==> src/rtl/wb_regfile_pkg.sv <==
// Shared widths and read-source selection for the writeback stage and register file.
// Latency: none (definitions only).
// Backpressure: none (definitions only).
`ifndef REG_LENGTH
`define REG_LENGTH 32
`endif
`ifndef REG_ADDR_LEN
`define REG_ADDR_LEN 5
`endif
`ifndef REG_NUM
`define REG_NUM 32
`endif
`ifndef ENABLE
`define ENABLE 1'b1
`endif
`ifndef DISABLE
`define DISABLE 1'b0
`endif

package wb_regfile_pkg;

  localparam int DATA_W_DEF = `REG_LENGTH;
  localparam int ADDR_W_DEF = `REG_ADDR_LEN;
  localparam int REG_NUM_DEF = `REG_NUM;
  localparam int CNT_W_DEF = 32;

  // Where an operand read is served from, youngest producer first.
  typedef enum logic [1:0] {
    SRC_ZERO = 2'd0,
    SRC_EX   = 2'd1,
    SRC_WB   = 2'd2,
    SRC_ARR  = 2'd3
  } rd_src_t;

  // Read priority: disabled or r0 -> zero, then EX result, then WB latch, then storage.
  function automatic rd_src_t sel_src(input logic rd, input logic addr_zero,
                                      input logic ex_hit, input logic wb_hit);
    if (!rd || addr_zero) return SRC_ZERO;
    if (ex_hit)           return SRC_EX;
    if (wb_hit)           return SRC_WB;
    return SRC_ARR;
  endfunction

endpackage

==> src/rtl/wb_regfile_array.sv <==
// General register storage: one synchronous write port, two asynchronous read ports.
// Latency: write visible on the read ports the cycle after the write edge; reads are combinational.
// Backpressure: none; r0 is never written so it always reads zero.
import wb_regfile_pkg::*;

module wb_regfile_array #(
  parameter int DATA_W = DATA_W_DEF,
  parameter int ADDR_W = ADDR_W_DEF
) (
  input  logic              clk,
  input  logic              rst,
  input  logic              we,
  input  logic [ADDR_W-1:0] waddr,
  input  logic [DATA_W-1:0] wdata,
  input  logic [ADDR_W-1:0] raddr_a,
  output logic [DATA_W-1:0] rdata_a,
  input  logic [ADDR_W-1:0] raddr_b,
  output logic [DATA_W-1:0] rdata_b
);

  localparam int DEPTH = 2 ** ADDR_W;

  logic [DATA_W-1:0] mem [DEPTH];

  // Clear everything on reset; otherwise store the write unless it targets r0.
  always_ff @(posedge clk) begin
    if (!rst) begin
      for (int i = 0; i < DEPTH; i++) begin
        mem[i] <= '0;
      end
    end else if (we && (waddr != '0)) begin
      mem[waddr] <= wdata;
    end
  end

  // Asynchronous read ports.
  always_comb begin
    rdata_a = mem[raddr_a];
    rdata_b = mem[raddr_b];
  end

endmodule

==> src/rtl/wb_regfile.sv <==
// EX/WB latch, register file commit, bypassed operand reads and commit counter.
// Latency: EX result latched at edge N, committed at N+1; bypass makes it readable the same cycle.
// Backpressure: stall holds the latch (which re-commits each held cycle); flush kills the latched write.
import wb_regfile_pkg::*;

module wb_regfile #(
  parameter int DATA_W = DATA_W_DEF,
  parameter int ADDR_W = ADDR_W_DEF,
  parameter int CNT_W  = CNT_W_DEF
) (
  input  logic              clk,
  input  logic              rst,
  input  logic              stall,
  input  logic              flush,
  input  logic [DATA_W-1:0] regcData,
  input  logic [ADDR_W-1:0] regcAddr,
  input  logic              regcWr,
  input  logic              regaRd,
  input  logic [ADDR_W-1:0] regaAddr,
  input  logic              regbRd,
  input  logic [ADDR_W-1:0] regbAddr,
  output logic [DATA_W-1:0] regaData,
  output logic [DATA_W-1:0] regbData,
  output logic [DATA_W-1:0] wbData,
  output logic [ADDR_W-1:0] wbAddr,
  output logic              wbWr,
  output logic [CNT_W-1:0]  wbCnt
);

  logic [DATA_W-1:0] wb_data_q;
  logic [ADDR_W-1:0] wb_addr_q;
  logic              wb_wr_q;
  logic [CNT_W-1:0]  cnt_q;
  logic              commit;
  logic [DATA_W-1:0] arr_a;
  logic [DATA_W-1:0] arr_b;
  rd_src_t           src_a;
  rd_src_t           src_b;

  // A latched write to r0 is neither stored nor counted.
  assign commit = wb_wr_q && (wb_addr_q != '0);

  wb_regfile_array #(
    .DATA_W (DATA_W),
    .ADDR_W (ADDR_W)
  ) u_array (
    .clk     (clk),
    .rst     (rst),
    .we      (commit),
    .waddr   (wb_addr_q),
    .wdata   (wb_data_q),
    .raddr_a (regaAddr),
    .rdata_a (arr_a),
    .raddr_b (regbAddr),
    .rdata_b (arr_b)
  );

  // EX/WB latch: reset clears, stall holds, flush loads a dead write, else loads the EX result.
  always_ff @(posedge clk) begin
    if (!rst) begin
      wb_data_q <= '0;
      wb_addr_q <= '0;
      wb_wr_q   <= `DISABLE;
    end else if (!stall) begin
      wb_data_q <= regcData;
      wb_addr_q <= regcAddr;
      wb_wr_q   <= flush ? `DISABLE : regcWr;
    end
  end

  // Commit counter; counts every commit cycle including re-commits while stalled, wraps silently.
  always_ff @(posedge clk) begin
    if (!rst) begin
      cnt_q <= '0;
    end else if (commit) begin
      cnt_q <= cnt_q + CNT_W'(1);
    end
  end

  // Operand read muxes with EX and WB bypass.
  always_comb begin
    src_a = sel_src(regaRd, regaAddr == '0, regcWr && (regcAddr == regaAddr),
                    wb_wr_q && (wb_addr_q == regaAddr));
    src_b = sel_src(regbRd, regbAddr == '0, regcWr && (regcAddr == regbAddr),
                    wb_wr_q && (wb_addr_q == regbAddr));
    regaData = '0;
    regbData = '0;
    case (src_a)
      SRC_EX:  regaData = regcData;
      SRC_WB:  regaData = wb_data_q;
      SRC_ARR: regaData = arr_a;
      default: regaData = '0;
    endcase
    case (src_b)
      SRC_EX:  regbData = regcData;
      SRC_WB:  regbData = wb_data_q;
      SRC_ARR: regbData = arr_b;
      default: regbData = '0;
    endcase
  end

  assign wbData = wb_data_q;
  assign wbAddr = wb_addr_q;
  assign wbWr   = wb_wr_q;
  assign wbCnt  = cnt_q;

endmodule

==> config.mk <==
export PLATFORM = ihp-sg13g2
export DESIGN_NAME = wb_regfile
export DESIGN_NICKNAME = d
export VERILOG_FILES = /design/src/rtl/wb_regfile_pkg.sv /design/src/rtl/wb_regfile_array.sv /design/src/rtl/wb_regfile.sv
export SDC_FILE = /design/constraint.sdc
export NUM_CORES = 2
export LEC_CHECK = 0
export BUFFER_PORTS_ARGS = -buffer_cell sg13g2_buf_1
export CAP_MARGIN = 20
export CELL_PAD_IN_SITES_DETAIL_PLACEMENT = 1
export CELL_PAD_IN_SITES_GLOBAL_PLACEMENT = 1
export CORE_ASPECT_RATIO = 0.5
export CORE_MARGIN = 25
export CORE_UTILIZATION = 52
export CTS_CLUSTER_DIAMETER = 50
export CTS_CLUSTER_SIZE = 7
export DETAILED_ROUTE_END_ITERATION = 12
export PLACE_DENSITY = 0.91
export SLEW_MARGIN = 30
export SYNTH_ARGS = -nofsm -noshare
export SYNTH_HDL_FRONTEND = slang
export SYNTH_HIERARCHICAL = 1
export SYNTH_SLANG_ARGS = --single-unit
==> constraint.sdc <==
create_clock -name clk -period 2 [get_ports clk]
set_input_delay 0.3 -clock clk [delete_from_list [all_inputs] [get_ports clk]]
set_output_delay 0.3 -clock clk [all_outputs]
set_load 0.03 [all_outputs]
==> results.json <==
{
  "fin_crit_ns": 2.42,
  "synth-main-ff-cell": "dfrbpq_1",
  "synth-simple-area-share": 0.161,
  "synth_comb_area_leader": "multiplexers",
  "drt_wl_total_mm": 567,
  "cap_violations": 0,
  "drv_fanout": 3,
  "via_per_inst": 8.96,
  "area_delta_synth_final_pct": 26.3,
  "grt_first_pass_wirelength_mm": 702,
  "fp.coreArea_um2": 224000,
  "die_w_um": 723,
  "start_util": 0.526,
  "fin_tns_setup_ns": -36.23,
  "cp_max_fo": 8,
  "synth.most_common_cell": "nand2_1",
  "setup.worst_path.end_class": "output pin",
  "startpoint": "regaAddr[0]",
  "overflow": 0,
  "ys_ff_latch": 1062,
  "syn_area_um2": 118000,
  "status": "complete, but fails checks",
  "critPathLaunchType": "input pin",
  "leakagePower_nw": 4730,
  "yosysTopAreaCell": "dfrbpq_1",
  "clk_path_buf_depth": 4,
  "hold_path_startpoint": "regcData[21]",
  "cts_buffers": 206,
  "ir_drop_mv": 12.2,
  "final-hold-violation-count": 0,
  "routabilityCongestion": 0.544,
  "synth_cell_type_count": 40,
  "synth_top_cell_area_share": 0.442,
  "vias": 78100,
  "reg2reg_from": "wbAddr[4]",
  "fmax_ghz": 0.412,
  "rsz0062_at_grt": "yes",
  "n_fill_cell": 13500,
  "first_iter_violations": 13300,
  "yosys-top-cells-area": "dfrbpq_1 (44%), mux4_1 (15%), nand2_1 (11%)",
  "dieHeight_um": 386,
  "first_global_vias": 69000,
  "first_pass_iters": 5,
  "setup_slack_ns": -0.425,
  "total_power_mw": 57.8,
  "finClkSkew_ns": 0.0262,
  "drc": 0,
  "clkSlewWorstSetupHoldPaths_ns": 0.02,
  "failed_checks": "fanout limit, setup timing",
  "syn_area_per_cell_um2": 18.2,
  "slew_violations": 0,
  "netlist_instances": 6463,
  "synth-xor-area-share": 0.00481,
  "grt_usage": 0.228,
  "final_nets": 8749,
  "hp-class": "input pin to register",
  "design_area_um2": 149000,
  "cp_data_arrival_time_ns": 2.12,
  "ys_seq_area_frac": 0.442,
  "cts-root-buf": "buf_16",
  "antenna_found_initial": 0,
  "clk_latency_ns": 0.46,
  "hpwl_mm": 303,
  "synthMuxAreaShare": 0.178,
  "wire_per_inst_um": 65.0,
  "synth_compound_area_frac": 0.120,
  "cts_tree": "built",
  "cts.htree.levels": 5,
  "drt.antenna.violating_nets": 0,
  "dpl_worst_slack_ns": -0.680,
  "tapCellCount": 0,
  "crit_type": "input pin to output pin",
  "setup_viol": 382,
  "postPlaceCellArea_um2": 133000,
  "dieArea_um2": 279000,
  "synth_common_cells": "nand2_1 (1853), o21ai_1 (1077), dfrbpq_1 (1062)",
  "ys_warn_count": 4,
  "grt_max_degree": 17,
  "port_buffers": 187,
  "worst_slew_pin_slew_ns": 0.547,
  "layout-drive-gt1-share": 0.170,
  "fp-row-count": 88,
  "ios": 188,
  "max_slew_margin": 0.782,
  "power_density_nw_per_um2": 389,
  "fin_crit_sh": 1.21,
  "numClockSinks": 1062,
  "crit_required_ns": 1.70
}
[through the flow]
stage                      util  hold WS, ns  instances
after floorplan               -        0.274       7523
after global placement    0.596        0.287       8341
after CTS                 0.656      0.00849       8674
after detailed placement  0.596        0.298       8345
final                     0.665        0.115       8725
after global routing      0.665      0.00513       8720
[placed cells by master, fill, tap and decap left out, types with 13 or more instances in the layout]
cell,n
mux4_1,453
nand3_1,111
or2_1,13
dlygate4sd3_1,23
buf_4,163
buf_1,824
xnor2_1,25
nand4_1,13
nor3_2,37
buf_16,285
buf_8,376
a21oi_1,102
mux2_1,203
nand2b_1,72
nor2_1,79
a21oi_2,59
dfrbpq_2,109
nor2b_1,15
a22oi_1,121
nand2_1,1805
and2_1,62
o21ai_1,1077
a221oi_1,100
xor2_1,14
tiehi,1062
buf_2,251
dfrbpq_1,953
nand2_2,133
inv_1,72
nor2_2,21
nor3_1,15
[kinds of logic (layout without fill, tap and decap cells)]
logic type / after synthesis / after routing
AND/OR/NAND/NOR: 2423 / 2423
AO/OA/AOI/OAI: 1469 / 1469
flip-flops: 1062 / 1062
XOR/XNOR: 39 / 39
other: 2 / 1067
multiplexers: 657 / 657
buffers and inverters: 811 / 2008
[registers in the layout (all words and copies together), names as in the netlist]
name and flops:
u_array/mem 992, wbCnt 32, wbData 32, wbAddr 5
wbWr 1
[timing repair]
| action | CTS | global route |
|---|---|---|
| endpoints found under the setup margin | 858 | 942 |
| hold buffers | 23 | 0 |
| resized for setup | 457 | 283 |
| pin swaps | 125 | 140 |
| setup buffers | 83 | 58 |
| hold endpoints to repair | 23 | 0 |
[metal layers]
| layer | vias to the layer above | global-route usage | wire (µm) |
|---|---|---|---|
| Metal1 | 27400 | - | - |
| Metal2 | 37600 | 0.538 | 215000 |
| Metal3 | 12200 | 0.303 | 206000 |
| Metal4 | 937 | 0.102 | 138000 |
| Metal5 | - | 0.00271 | 9040 |
[worst paths after layout]
| kind | depth (start not counted) | slack, ns | end |
|---|---|---|---|
| max | 11 | -0.42 | regaData[31] |
| max reg2reg | 14 | -0.21 | u_array/mem[1][17] |
| min reg2reg | 2 | 0.32 | u_array/mem[4][8] |
| min | 3 | 0.11 | wbData[21] |
[critical path: stages]
cell,delay [ns]
buf_8,0.06
buf_16,0.09
buf_4,0.16
buf_8,0.13
buf_1,0.13
mux4_1,0.17
a21oi_1,0.16
a221oi_1,0.34
a221oi_1,0.22
nor3_2,0.21
buf_8,0.14
[report_power, final]
part / internal (mW) / switching, mW
Combinational: 1.99 / 2.68
Clock: 15.3 / 8.94
Sequential: 28.8 / 0.0602
Total: 46.1 / 11.7
[final cells by class]
class	instances	area, µm²	share of cell area
diodes	5	27.2	0.000183
clock buffers	209	9480	0.0638
clock inverters	24	154	0.00104
inverters	62	347	0.00233
multi-input cells	4588	55300	0.372
flip-flops and latches	1062	52200	0.351
tie cells	1062	7710	0.0519
repair buffers	1713	23300	0.157
Power figures use the tool's default switching activity.
